## config.mk

```make
export PLATFORM = ihp-sg13g2
export DESIGN_NAME = uart_rx_byte_flat
export DESIGN_NICKNAME = d
export VERILOG_FILES = /design/src/rtl/uart_rx_byte_if.sv /design/src/rtl/uart_rx_byte.sv /design/src/flat_wrapper.sv
export SDC_FILE = /design/constraint.sdc
export NUM_CORES = 1
export LEC_CHECK = 0
export BUFFER_PORTS_ARGS = -buffer_cell sg13g2_buf_2
export CAP_MARGIN = 20
export CORE_MARGIN = 25
export CORE_UTILIZATION = 64
export CTS_BUF_LIST = sg13g2_buf_8
export DETAILED_ROUTE_END_ITERATION = 6
export PLACE_DENSITY = 0.95
export SYNTH_ARGS = -nofsm -noshare
export SYNTH_HDL_FRONTEND = slang
export SYNTH_SLANG_ARGS = --single-unit
```

## constraint.sdc

```tcl
create_clock -name clk -period 1.8 [get_ports clk]
set_clock_uncertainty 0.05 [all_clocks]
set_input_delay 0.36 -clock clk [delete_from_list [all_inputs] [get_ports clk]]
set_output_delay 0.36 -clock clk [all_outputs]
set_load 0.01 [all_outputs]
```

## src/rtl/uart_rx_byte_if.sv

```systemverilog
// Receiver-side bundle: the serial line into the block and the byte/strobe/status back out.
interface uart_rx_byte_if #(
  parameter int D_WIDTH = 8
);
  logic               rx;
  logic [D_WIDTH-1:0] rx_data;
  logic               rx_done;
  logic               frame_err;
  logic               busy;

  modport master (
    input  rx,
    output rx_data,
    output rx_done,
    output frame_err,
    output busy
  );

  modport slave (
    output rx,
    input  rx_data,
    input  rx_done,
    input  frame_err,
    input  busy
  );
endinterface

```

## src/rtl/uart_rx_byte.sv

```systemverilog
// 8N1 UART receiver, mid-bit sampling; rx_done ~3 + CLKS_PER_BIT/2 + (D_WIDTH+1)*CLKS_PER_BIT clk after the start edge.
// No backpressure: rx_done/frame_err are single-cycle strobes the consumer must take when they fire.
module uart_rx_byte #(
  parameter int CLKS_PER_BIT = 434,
  parameter int D_WIDTH      = 8
) (
  input  logic           clk,
  input  logic           n_rst,
  uart_rx_byte_if.master bus
);

  localparam int CNT_W = $clog2(CLKS_PER_BIT);
  localparam int BIT_W = $clog2(D_WIDTH + 1);

  localparam logic [CNT_W-1:0] HALF_END = CNT_W'(CLKS_PER_BIT / 2 - 1);
  localparam logic [CNT_W-1:0] BIT_END  = CNT_W'(CLKS_PER_BIT - 1);
  localparam logic [BIT_W-1:0] LAST_BIT = BIT_W'(D_WIDTH - 1);

  typedef enum logic [2:0] {
    IDLE,
    START,
    DATA,
    STOP,
    WAIT_IDLE
  } state_t;

  state_t             state_q, state_d;
  logic [CNT_W-1:0]   cnt_q, cnt_d;
  logic [BIT_W-1:0]   bit_q, bit_d;
  logic [D_WIDTH-1:0] shift_q, shift_d;
  logic [D_WIDTH-1:0] data_q, data_d;
  logic               done_q, done_d;
  logic               ferr_q, ferr_d;
  logic               busy_q;
  logic               rx_meta;
  logic               rx_s;

  // Two-flop synchroniser; resets to the idle (high) line level.
  always_ff @(posedge clk or negedge n_rst) begin
    if (!n_rst) begin
      rx_meta <= 1'b1;
      rx_s    <= 1'b1;
    end else begin
      rx_meta <= bus.rx;
      rx_s    <= rx_meta;
    end
  end

  // cnt_d defaults to zero, so it only advances while waiting inside a state
  // and clears on every transition or sample point.
  always_comb begin
    state_d = state_q;
    cnt_d   = '0;
    bit_d   = bit_q;
    shift_d = shift_q;
    data_d  = data_q;
    done_d  = 1'b0;
    ferr_d  = 1'b0;

    case (state_q)
      IDLE: begin
        if (!rx_s) begin
          state_d = START;
        end
      end

      START: begin
        if (cnt_q == HALF_END) begin
          bit_d   = '0;
          state_d = rx_s ? IDLE : DATA;
        end else begin
          cnt_d = cnt_q + CNT_W'(1);
        end
      end

      DATA: begin
        if (cnt_q == BIT_END) begin
          shift_d = D_WIDTH'({rx_s, shift_q} >> 1);
          bit_d   = bit_q + BIT_W'(1);
          if (bit_q == LAST_BIT) begin
            state_d = STOP;
          end
        end else begin
          cnt_d = cnt_q + CNT_W'(1);
        end
      end

      STOP: begin
        if (cnt_q == BIT_END) begin
          if (rx_s) begin
            data_d  = shift_q;
            done_d  = 1'b1;
            state_d = IDLE;
          end else begin
            ferr_d  = 1'b1;
            state_d = WAIT_IDLE;
          end
        end else begin
          cnt_d = cnt_q + CNT_W'(1);
        end
      end

      // A break or stuck-low line must go high before a new start is accepted.
      WAIT_IDLE: begin
        if (rx_s) begin
          state_d = IDLE;
        end
      end

      default: begin
        state_d = IDLE;
      end
    endcase
  end

  always_ff @(posedge clk or negedge n_rst) begin
    if (!n_rst) begin
      state_q <= IDLE;
      cnt_q   <= '0;
      bit_q   <= '0;
      shift_q <= '0;
      data_q  <= '0;
      done_q  <= 1'b0;
      ferr_q  <= 1'b0;
      busy_q  <= 1'b0;
    end else begin
      state_q <= state_d;
      cnt_q   <= cnt_d;
      bit_q   <= bit_d;
      shift_q <= shift_d;
      data_q  <= data_d;
      done_q  <= done_d;
      ferr_q  <= ferr_d;
      busy_q  <= (state_d != IDLE);
    end
  end

  assign bus.rx_data   = data_q;
  assign bus.rx_done   = done_q;
  assign bus.frame_err = ferr_q;
  assign bus.busy      = busy_q;

endmodule

```

## src/flat_wrapper.sv

```systemverilog
// flat-port wrapper written by rule: the top's interface ports become plain ports
module uart_rx_byte_flat 
#(
  parameter int CLKS_PER_BIT = 434,
  parameter int D_WIDTH      = 8
)
  (clk, n_rst, bus_rx, bus_rx_data, bus_rx_done, bus_frame_err, bus_busy);
  uart_rx_byte_if #(.D_WIDTH(D_WIDTH)) bus_i ();
  input  logic clk;
  input  logic n_rst;
  input wire logic [$bits(bus_i.rx)-1:0] bus_rx;
  output wire logic [$bits(bus_i.rx_data)-1:0] bus_rx_data;
  output wire logic [$bits(bus_i.rx_done)-1:0] bus_rx_done;
  output wire logic [$bits(bus_i.frame_err)-1:0] bus_frame_err;
  output wire logic [$bits(bus_i.busy)-1:0] bus_busy;
  assign bus_i.rx = bus_rx;
  assign bus_rx_data = bus_i.rx_data;
  assign bus_rx_done = bus_i.rx_done;
  assign bus_frame_err = bus_i.frame_err;
  assign bus_busy = bus_i.busy;
  uart_rx_byte #(.CLKS_PER_BIT(CLKS_PER_BIT), .D_WIDTH(D_WIDTH)) u_core (.clk(clk), .n_rst(n_rst), .bus(bus_i));
endmodule
```

# ---- Yosys cells after proc, flatten, opt, wreduce, memory -nomap -nowiden
# Index checks and enable logic that the tools add are counted.
dict set report totals {
  in_bits 3
  mem_count 0
  ram_bits 0
  latchBits 0
  romBits 0
  register_bits 37
  out_inout_bits 11
  elab_cells 49
}
dict set report op_classes {
  n_addsub 2
  div 0
  shifts 0
  n_mux 21
  n_lt_le_gt_ge 0
  bitwise 0
  reduce_logical 7
  mul 0
  eq_ne 9
}
# op count
set op_table {}
lappend op_table {{$mux W3} 7}
lappend op_table {{$mux W9} 2}
lappend op_table {{$pmux W9 S2} 1}
lappend op_table {{$pmux W3 S5} 1}
lappend op_table {{$add A9 B1 Y9 const B} 1}
lappend op_table {{$eq A9 B8 Y1 const B} 1}
lappend op_table {{$eq A9 B9 Y1 const B} 1}
lappend op_table {{$mux W4} 2}
lappend op_table {{$pmux W4 S2} 1}
lappend op_table {{$eq A3 B2 Y1 const B} 2}
lappend op_table {{$mux W1} 6}
lappend op_table {{$reduce_and A3 Y1} 2}
lappend op_table {{$add A4 B1 Y4 const B} 1}
lappend op_table {{$eq A4 B3 Y1 const B} 1}
lappend op_table {{$ne A2 B1 Y1 const B} 2}
lappend op_table {{$eq A3 B1 Y1 const B} 1}
lappend op_table {{$eq A3 B3 Y1 const B} 1}
lappend op_table {{$logic_not A3 Y1} 1}
lappend op_table {{$reduce_bool A3 Y1} 1}
lappend op_table {{$mux W2} 1}
lappend op_table {{$reduce_and A2 Y1} 1}
lappend op_table {{$reduce_bool A2 Y1} 1}
lappend op_table {{$reduce_or A2 Y1} 1}

# ---- Depth between registers and ports, before layout
# Gate-level depths: netlist of the first run.
dict set report logic_depth {
  ltp_word 5
  depth_mapped 7
}

# ---- Worst setup path before layout of the first run
# No wires, ideal clock.
dict set report synth_path {
  path_type {flip-flop to flip-flop}
  start {register u_core.cnt_q[0]}
  end {register u_core.data_q[0] (netlist: u_core.bus.rx_data[0])}
  stages_incl_launch_ff 7
  t_arrival_ns 0.953
  path_buffers 1
  slack_ns 0.679
  cell_sequence {dfrbpq_1 > nand2_2 > nor3_2 > nand3_1 > or3_1 > buf_8 > mux2_1}
}
dict set report synth_between {
  elab_chain_len 2
}
# element line_no
set synth_rtl {}
lappend synth_rtl {{from (decl)} uart_rx_byte.sv:28} ;# logic [CNT_W-1:0] cnt_q, cnt_d;
lappend synth_rtl {{from (signal assigned)} uart_rx_byte.sv:128} ;# cnt_q <= cnt_d;
lappend synth_rtl {{$eq A9 B9 Y1} uart_rx_byte.sv:89} ;# if (cnt_q == BIT_END) begin
lappend synth_rtl {{$reduce_and A3 Y1 (no line)} n/a}
lappend synth_rtl {{to (signal assigned)} uart_rx_byte.sv:131} ;# data_q <= data_d;
lappend synth_rtl {{to (decl)} uart_rx_byte.sv:31} ;# logic [D_WIDTH-1:0] data_q, data_d;
# Every way passes these cells.
# A chain may end at the register's enable or synchronous reset.

# ---- Final worst setup path of the first run
dict set report layout_path {
  start {register u_core.cnt_q[0]}
  end {register u_core.data_q[5] (netlist: u_core.bus.rx_data[5])}
}
# Same word-level chain as after synthesis.

==> results of run 1 <==
## logic make-up (layout without fill, tap and decap cells)
| group | after synthesis | after routing |
|---|---|---|
| flops | 37 | 37 |
| simple gates | 61 | 61 |
| compound gates | 16 | 16 |
| buf+inv | 9 | 39 |
| mux | 15 | 15 |
| xor+xnor | 8 | 8 |
## stage by stage
stage                util  total power (µW)  hold slack, ps  worst slack (ps)  std cells
finish              0.767              1990             150               350        176
global placement    0.715              1410             138               419        164
global route        0.767              2070             159               275        176
CTS                 0.767              2000             152               363        176
detailed placement  0.715              1420             139               369        164
floorplan               -              1370             134               679        146
## cells in the final DEF, fill, tap and decap left out, drive strengths merged
cell type  count
dfrbpq        37
buf           31
mux2          15
nor2          13
nand2         11
o21ai         10
nand2b         9
inv            8
nor3           7
nand3          5
xor2           4
xnor2          4
a21oi          4
nor4           3
and2           3
nand3b         2
nand4          2
a21o           2
or2            2
and4           1
nor2b          1
and3           1
or3            1
## how the worst max path moves through the flow
stage                     from  slack [ps]                    end  cells past startpoint
6_report       u_core.cnt_q[0]         350  u_core.bus.rx_data[5]                      6
5_1_grt        u_core.cnt_q[1]         280  u_core.bus.rx_data[5]                      6
4_1_cts        u_core.cnt_q[0]         360  u_core.bus.rx_data[5]                      6
3_5_place_dp   u_core.cnt_q[0]         370  u_core.bus.rx_data[5]                      6
3_3_place_gp   u_core.cnt_q[0]         420  u_core.bus.rx_data[2]                      6
2_1_floorplan  u_core.cnt_q[0]         680  u_core.bus.rx_data[0]                      6
## flip-flops by register name (all words and copies together) (netlist names)
| register | flops |
|---|---|
| u_core.bus.frame_err | 1 |
| u_core.bit_q | 4 |
| u_core.bus.busy | 1 |
| u_core.rx_meta | 1 |
| u_core.bus.rx_done | 1 |
| u_core.shift_q | 8 |
| u_core.rx_s | 1 |
| u_core.cnt_q | 9 |
| u_core.bus.rx_data | 8 |
| u_core.state_q | 3 |
## power groups by stage
stage          clock network [µW]  logic (µW)  registers, µW
4_1_cts                       587         139           1270
5_1_grt                       628         158           1280
2_1_floorplan                   0         108           1260
3_5_place_dp                    0         137           1280
6_report                      575         140           1270
3_3_place_gp                    0         131           1280
## worst register-to-register path: cells and delay by family (launching register included)
family | cells | stage delay, ps
DFF | 1 | 260
and+or+nand+nor | 4 | 660
muxes | 1 | 180
buffers and inverters | 1 | 180
## per-layer routing
metal	track usage	part of all wire	wire, µm	vias up
Metal2	0.130	0.56	2550	509
Metal3	0.0729	0.39	1790	46
Metal1	-	-	-	589
Metal4	0.00233	0.051	232	0
Metal5	0	0	0	-
## Yosys cell counts (2+ instances only)
library cell | instances | area share
nand3_1 | 5 | 0.015
nand3b_1 | 2 | 0.0084
nor3_1 | 6 | 0.018
o21ai_1 | 10 | 0.030
a21oi_1 | 4 | 0.012
nand2b_2 | 2 | 0.0096
nand2_1 | 10 | 0.024
nand4_1 | 2 | 0.0072
nand2b_1 | 7 | 0.021
inv_1 | 5 | 0.0090
dfrbpq_1 | 37 | 0.60
and2_1 | 3 | 0.0090
nor4_1 | 3 | 0.011
a21o_1 | 2 | 0.0084
xor2_1 | 4 | 0.019
xnor2_1 | 4 | 0.019
mux2_1 | 15 | 0.090
nor2_1 | 12 | 0.029
buf_8 | 2 | 0.016
## area by class of cell
class                   instances  area share
flip-flops and latches         37       0.539
multi-input cells             100       0.329
clock buffers                   9      0.0632
repair buffers                 22      0.0551
inverters                       5     0.00810
clock inverters                 3     0.00486
==> impl_metrics.ini, run 1 <==
[critical_path]
critical_path_arrival_ps = 1440
slowest_stage = dfrbpq_1
criticalPathCategory = reg -> reg
path_cells = nand2_2, nor3_2, nand3_1, or3_1, buf_1, mux2_1
regToRegEndpoint = u_core.bus.rx_data[5]
reg2reg_depth = 6
crit_family = simple AND/OR/NAND/NOR gates
rrSetupSlack_ps = 350
crit_path_end_kind = register
start_kind = register
critical_path_peak_fanout = 7
critPathBufInv = 1
r2r-start = u_core.cnt_q[0]
critical_path_required_ps = 1790
slowest_delay_ps = 260

[routing]
drtPass1Iterations = 4
viasPerCell = 6.50
drc = 0
vias = 1144
wl_um = 4570
post_drt_wl_per_cell_um = 26.0
ant_nets = 0
drt-initial-drc-count = 127

[pwr]
p_int_uw = 1660
switching_share = 0.167
p_leak_uw = 0.0887
p_seq_frac = 0.640
ir_worst_vdd_uv = 5920
power_density_nw_per_um2 = 591
netSwitchingPower_uw = 331
clkPwrFrac = 0.290
p_comb_frac = 0.070

[final_layout]
seq_area_um2 = 1810
fillCellCount = 164
fin_area_um2 = 3360
multiInputGateArea_um2 = 1110
layout-drive-gt1-share = 0.165
diodes = 0
area_growth_pct = 11.4
final_nets = 178

[logic_synthesis]
synth_cell_types = 30
synth.cell_area_um2 = 3020
yosysWarnings = 1
synth_xor_area_frac = 0.0385
syn_avg_cell_area_um2 = 20.7
yosysSeqAreaShare = 0.601
syn_inst = 146
ys.flop_type = dfrbpq_1
synth-simple-area-share = 0.188
synth_comb_area_leader = simple AND/OR/NAND/NOR gates
synth_mux_area_frac = 0.0902
synth-seq-cells = 37
synth-compound-area-share = 0.0505
syn_nets = 149

[place]
post-dp-hpwl_um = 3660
placed_area_um2 = 3130
gp_congestion = 0.489
io_buffer_count = 13

[min_path]
min_from = u_core.rx_meta
hold-path-cell-count = 0
hold_end = u_core.rx_s
worstHoldPathType = reg -> reg

[clock_network]
path_clk_slew_ps = 30
cts_buffers = 9
cts.path.max_buffers = 2
insertion_delay_ps = 170
cts_tree = done
clock-sinks = 37
ctsResizeCount = 0
cts.htree.levels = 3
cts_hold_buf = 0
post-cts-setup-buffers = 0
cts_root_buffer = buf_8

[global_route]
grt_pass1_wl_um = 7520
grt_max_degree = 9
grt.total_usage = 0.0495
grt_overflow = 0
grt_pass1_vias = 1208
grt_antenna_before_repair = 0

[timing]
fin_setup_tns_ps = 0
rsz0062_at_grt = false
fmaxAchievable_mhz = 689
slew_headroom = 0.869
setup_viol = 0
hold_viol = 0
fin_crit_sh = 0.806
finalCriticalPeriod_ps = 1450
maxSlewViolCount = 0
worst_slew_pin_slew_ps = 329
drv_fanout = 0

[floorplan]
initial_utilization = 0.689
num_tap_cells = 0
num_rows = 17
core_area_um2 = 4380
dieArea_um2 = 14100
io_pins = 14
dieHeight_um = 119
die_w_um = 119

[outcome]
outcome = completed

[flow_run]
drv_cap = 0
Note: power is estimated with default switching activity, not from simulation.
==> run 2: changes to the inputs <==
--- a/config.mk
+++ b/config.mk
@@ -8,10 +8,10 @@
 export BUFFER_PORTS_ARGS = -buffer_cell sg13g2_buf_2
 export CAP_MARGIN = 20
 export CORE_MARGIN = 25
-export CORE_UTILIZATION = 64
+export CORE_UTILIZATION = 54
 export CTS_BUF_LIST = sg13g2_buf_8
 export DETAILED_ROUTE_END_ITERATION = 6
-export PLACE_DENSITY = 0.95
+export PLACE_DENSITY = 0.87
 export SYNTH_ARGS = -nofsm -noshare
 export SYNTH_HDL_FRONTEND = slang
 export SYNTH_SLANG_ARGS = --single-unit
==> constraint.sdc (replaced) <==
create_clock -name clk -period 1.2 [get_ports clk]
set_clock_uncertainty 0.05 [all_clocks]
set_input_delay 0.24 -clock clk [delete_from_list [all_inputs] [get_ports clk]]
set_output_delay 0.24 -clock clk [all_outputs]
set_load 0.01 [all_outputs]
==> run 2 against run 1 <==
Fmax grew 26%; flip-flop and latch count is the same; via count up 6.2%; setup slack worse by 300 ps; sequential power grew 49%; first-iteration DRC count shrank 32%; wire length up 1.0%; sequential share of layout area fell by 2.8 points; combinational power grew 99%; critical path depth decreased by 1; die area increased by 11%; clock power increased by 50%.
==> impl_metrics.ini, run 2 (synthesis results as in run 1) <==
[timing]
setup_viol = 0
rsz0062_at_grt = true
maxSlewViolCount = 0
drv_fanout = 0
fmaxAchievable_mhz = 867
worst_slew_pin_slew_ps = 236
finalCriticalPeriod_ps = 1150
hold_viol = 0
slew_headroom = 0.906
fin_crit_sh = 0.962

[final_layout]
diodes = 0
final_cell_mix = dfrbpq_1 (34), buf_1 (26), mux2_1 (15), buf_2 (15), nor2_1 (12)
fin_area_um2 = 3550
final_nets = 199
layout_commonest_cell = dfrbpq_1
finalNonFillerCells = 197
largest_reg_flops = 9
top_register = u_core.cnt_q
area_growth_pct = 17.8
layout-drive-gt1-share = 0.183

[global_route]
grt_max_degree = 9
grt_antenna_before_repair = 0
grt_use_metal3 = 0.0665
metal4_usage = 0
grt_overflow = 0
grt_use_metal2 = 0.117
grt_pass1_wl_um = 7620
grt_pass1_vias = 1214
grt-busiest-layer = Metal2
grt.total_usage = 0.0444

[critical_path]
crit_top_cell = a21o_1
slowest_delay_ps = 240
critical_path_peak_fanout = 5
critical_path_required_ps = 1200
criticalPathCategory = reg -> reg
critical_path_arrival_ps = 1150
path_cells = nand3b_1, nor4_1, o21ai_1, a21o_1, a21o_1
start_kind = register
crit_path_end_kind = register
rrSetupSlack_ps = 50
slowest_stage = dfrbpq_1

[clock_network]
cts.path.max_buffers = 2
cts_tree = done
cts_hold_buf = 0
insertion_delay_ps = 170
clock-sinks = 37
cts.htree.levels = 3
cts_buffers = 9
path_clk_slew_ps = 30
cts_root_buffer = buf_8

[pwr]
power_density_nw_per_um2 = 855
p_leak_uw = 0.134
ir_worst_vdd_uv = 7130

[floorplan]
die_w_um = 125
num_tap_cells = 0
core_area_um2 = 5310
dieHeight_um = 125
num_rows = 19
io_pins = 14
initial_utilization = 0.568
dieArea_um2 = 15600

[routing]
wl_um = 4620
vias = 1215
viasPerCell = 6.17
wl_metal4_um = 291
wl_metal2_um = 2430
metal3_length_um = 1900
drt-initial-drc-count = 86
ant_nets = 0
drtPass1Iterations = 4
post_drt_wl_per_cell_um = 23.4
drc = 0

[flow_run]
drv_cap = 0

[place]
gp_congestion = 0.492
dp.cells = 178
io_buffer_count = 13
post-dp-hpwl_um = 3520
placed_area_um2 = 3240

[outcome]
outcome = completed

[min_path]
worstHoldPathType = in -> reg
-- run 2: final cells by class --
type,instances,area [µm²]
clock buffer,9,212
timing repair buffer,43,372
clock inverter,3,16.3
sequential,37,1820
multi-input combinational,100,1110
fill,248,1750
inverter,5,27.2
-- run 2: worst max-delay path, delay by kind of cell, from the launching register on --
kind	cells	cell delay, ps
compound gates	3	440
flops	1	240
simple gates	2	300
-- run 2: per-layer routing --
layer   share of wire  vias to the layer above
Metal4          0.063                        0
Metal5              0                        -
Metal1              -                      632
Metal2           0.53                      537
Metal3           0.41                       46
-- run 2: worst paths after layout --
check                                start                 to  cells past startpoint
max reg2reg                u_core.cnt_q[3]    u_core.bit_q[2]                      5
min                                 bus_rx     u_core.rx_meta                      2
min reg2reg                 u_core.rx_meta        u_core.rx_s                      0
max in group asynchronous            n_rst  u_core.state_q[0]                      2
max                        u_core.cnt_q[3]    u_core.bit_q[2]                      5
min in group asynchronous            n_rst    u_core.cnt_q[1]                      1
-- run 2: per-stage QoR --
stage	hold slack [ps]	util	TNS (ps)	setup WS (ps)	total power [µW]
final	131	0.670	0	46.0	3040
after global routing	119	0.670	-29.9	-10.3	3150
after detailed placement	136	0.609	-9.12	-9.12	2150
after global placement	135	0.609	0	46.3	2130
after CTS	127	0.653	0	15.0	3030
after floorplan	134	-	0	79.2	2060
-- run 2: power by group --
group          total [µW]  internal, µW  switching, µW
clock network         865           557            309
registers            1890          1820           73.4
logic                 278           147            131
total                3040          2520            513
-- run 2: what timing repair did --
item	CTS	global route
pin swaps	0	8
endpoints found under the setup margin	1	21
gates resized for setup	1	8
setup buffers	0	7
==> run 3: changes to the inputs <==
--- a/config.mk
+++ b/config.mk
@@ -10,8 +10,11 @@
 export CORE_MARGIN = 25
 export CORE_UTILIZATION = 54
 export CTS_BUF_LIST = sg13g2_buf_8
+export CTS_CLUSTER_DIAMETER = 80
 export DETAILED_ROUTE_END_ITERATION = 6
+export HOLD_SLACK_MARGIN = 0.08
 export PLACE_DENSITY = 0.87
+export REMOVE_ABC_BUFFERS = 1
 export SYNTH_ARGS = -nofsm -noshare
 export SYNTH_HDL_FRONTEND = slang
 export SYNTH_SLANG_ARGS = --single-unit
==> run 3 against run 2 <==
Non-clock buffer count decreased by 2; largest power group unchanged; setup slack gained 33 ps; final cell count decreased by 1.0%; power fell by 0.79%; via count is 3.5% lower; sequential power about the same; flip-flop and latch count unchanged.
==> impl_metrics.ini, run 3 (synthesis results as in run 1) <==
[timing]
fmaxAchievable_mhz = 892
maxSlewViolCount = 0
drv_fanout = 0
setup_viol = 0
finalCriticalPeriod_ps = 1120
worst_slew_pin_slew_ps = 230
hold_viol = 0
fin_crit_sh = 0.935
timing.hold.ws_ps = 131
slew_headroom = 0.908

[critical_path]
critical_path_arrival_ps = 1120
slowest_stage = dfrbpq_1
critical_path_required_ps = 1200
slowest_delay_ps = 200
crit_path_end_kind = register
setup.worst_path.start = u_core.cnt_q[1]
criticalPathCategory = reg -> reg
r2r-start = u_core.cnt_q[1]
start_kind = register
reg2reg_depth = 6
path_cells = nand2b_1, nor2_2, nand3_1, or3_1, buf_4, mux2_1
critical_path_peak_fanout = 8

[clock_network]
path_clk_slew_ps = 30
cts.htree.levels = 3
cts_buffers = 9
insertion_delay_ps = 170
cts_hold_buf = 0
cts_tree = done
cts_root_buffer = buf_8
clock-sinks = 37
cts.path.max_buffers = 2

[final_layout]
fillCellCount = 260
layout-drive-gt1-share = 0.190
largest_reg_flops = 9
diodes = 0
top_register = u_core.cnt_q
final_cell_mix = dfrbpq_1 (34), buf_1 (23), buf_2 (17)
finalNonFillerCells = 195
area_growth_pct = 16.7
layout_commonest_cell = dfrbpq_1
final_nets = 197

[global_route]
grt_antenna_before_repair = 0
grt_overflow = 0
grt.total_usage = 0.0422
grt_max_degree = 9
grt_pass1_vias = 1190
grt_pass1_wl_um = 7270

[place]
dp.cells = 179
gp_congestion = 0.496
post-dp-hpwl_um = 3470
io_buffer_count = 13

[flow_run]
drv_cap = 0

[floorplan]
num_tap_cells = 0
io_pins = 14
dieArea_um2 = 15600
core_area_um2 = 5310
die_w_um = 125
initial_utilization = 0.568
num_rows = 19
dieHeight_um = 125

[pwr]
p_comb_frac = 0.082
ir_worst_vdd_uv = 5620
netSwitchingPower_uw = 504
p_leak_uw = 0.132
p_int_uw = 2510
switching_share = 0.167
p_seq_frac = 0.629
clkPwrFrac = 0.289
power_density_nw_per_um2 = 856

[routing]
wl_um = 4440
vias = 1172
ant_nets = 0
viasPerCell = 6.01
drc = 0
drt-initial-drc-count = 118
drtPass1Iterations = 4
post_drt_wl_per_cell_um = 22.8

[min_path]
worstHoldPathType = in -> reg
hold-path-cell-count = 2
min_from = bus_rx

[outcome]
outcome = completed
==> run 3: final cells by class <==
type | instances | area (µm²) | area share
Timing Repair Buffer | 41 | 336 | 0.0954
Multi-Input combinational cell | 100 | 1110 | 0.315
Inverter | 5 | 27.2 | 0.00773
Clock inverter | 3 | 16.3 | 0.00464
Sequential cell | 37 | 1820 | 0.516
Clock buffer | 9 | 212 | 0.0603
==> run 3: metrics by stage <==
stage	worst slack (ps)	util	power [µW]	setup TNS (ps)	area (µm²)
after floorplan	-72.0	-	2060	-289	2950
after global placement	88.4	0.609	2130	0	3230
after detailed placement	28.4	0.612	2150	0	3250
after CTS	13.1	0.655	3020	0	3480
after global routing	-14.1	0.663	3120	-32.3	3520
final	78.5	0.663	3010	0	3520
==> run 3: worst max-delay path, delay by kind of cell (launching register included) <==
| kind | cells | cell delay (ps) |
|---|---|---|
| and+or+nand+nor | 4 | 510 |
| DFF | 1 | 200 |
| muxes | 1 | 140 |
| buffers and inverters | 1 | 110 |
==> run 3: power by group through the flow <==
stage          Clock [µW]  Combinational (µW)  Sequential (µW)
4_1_cts               887                 246             1890
2_1_floorplan           0                 162             1890
3_5_place_dp            0                 244             1900
5_1_grt               938                 277             1910
6_report              870                 248             1900
3_3_place_gp            0                 234             1900
==> run 3: layer usage <==
layer	track usage	wire (µm)	vias to the layer above
Metal2	0.115	2560	516
Metal5	0	0	-
Metal1	-	-	632
Metal4	0	76	0
Metal3	0.0599	1810	24
==> run 3: what timing repair did <==
action                                  in CTS  in global routing
setup buffers                                0                  4
endpoints found under the setup margin       0                 18
gates resized for setup                      0                  7
==> run 3: final timing paths <==
kind / end / slack (ps)
setup / recovery: u_core.bus.rx_data[6] / 80
hold / removal: u_core.rx_meta / 130
setup reg to reg: u_core.bus.rx_data[6] / 80
hold reg to reg: u_core.rx_s / 140
max in group asynchronous: u_core.bit_q[1] / 460
min in group asynchronous: u_core.cnt_q[1] / 270
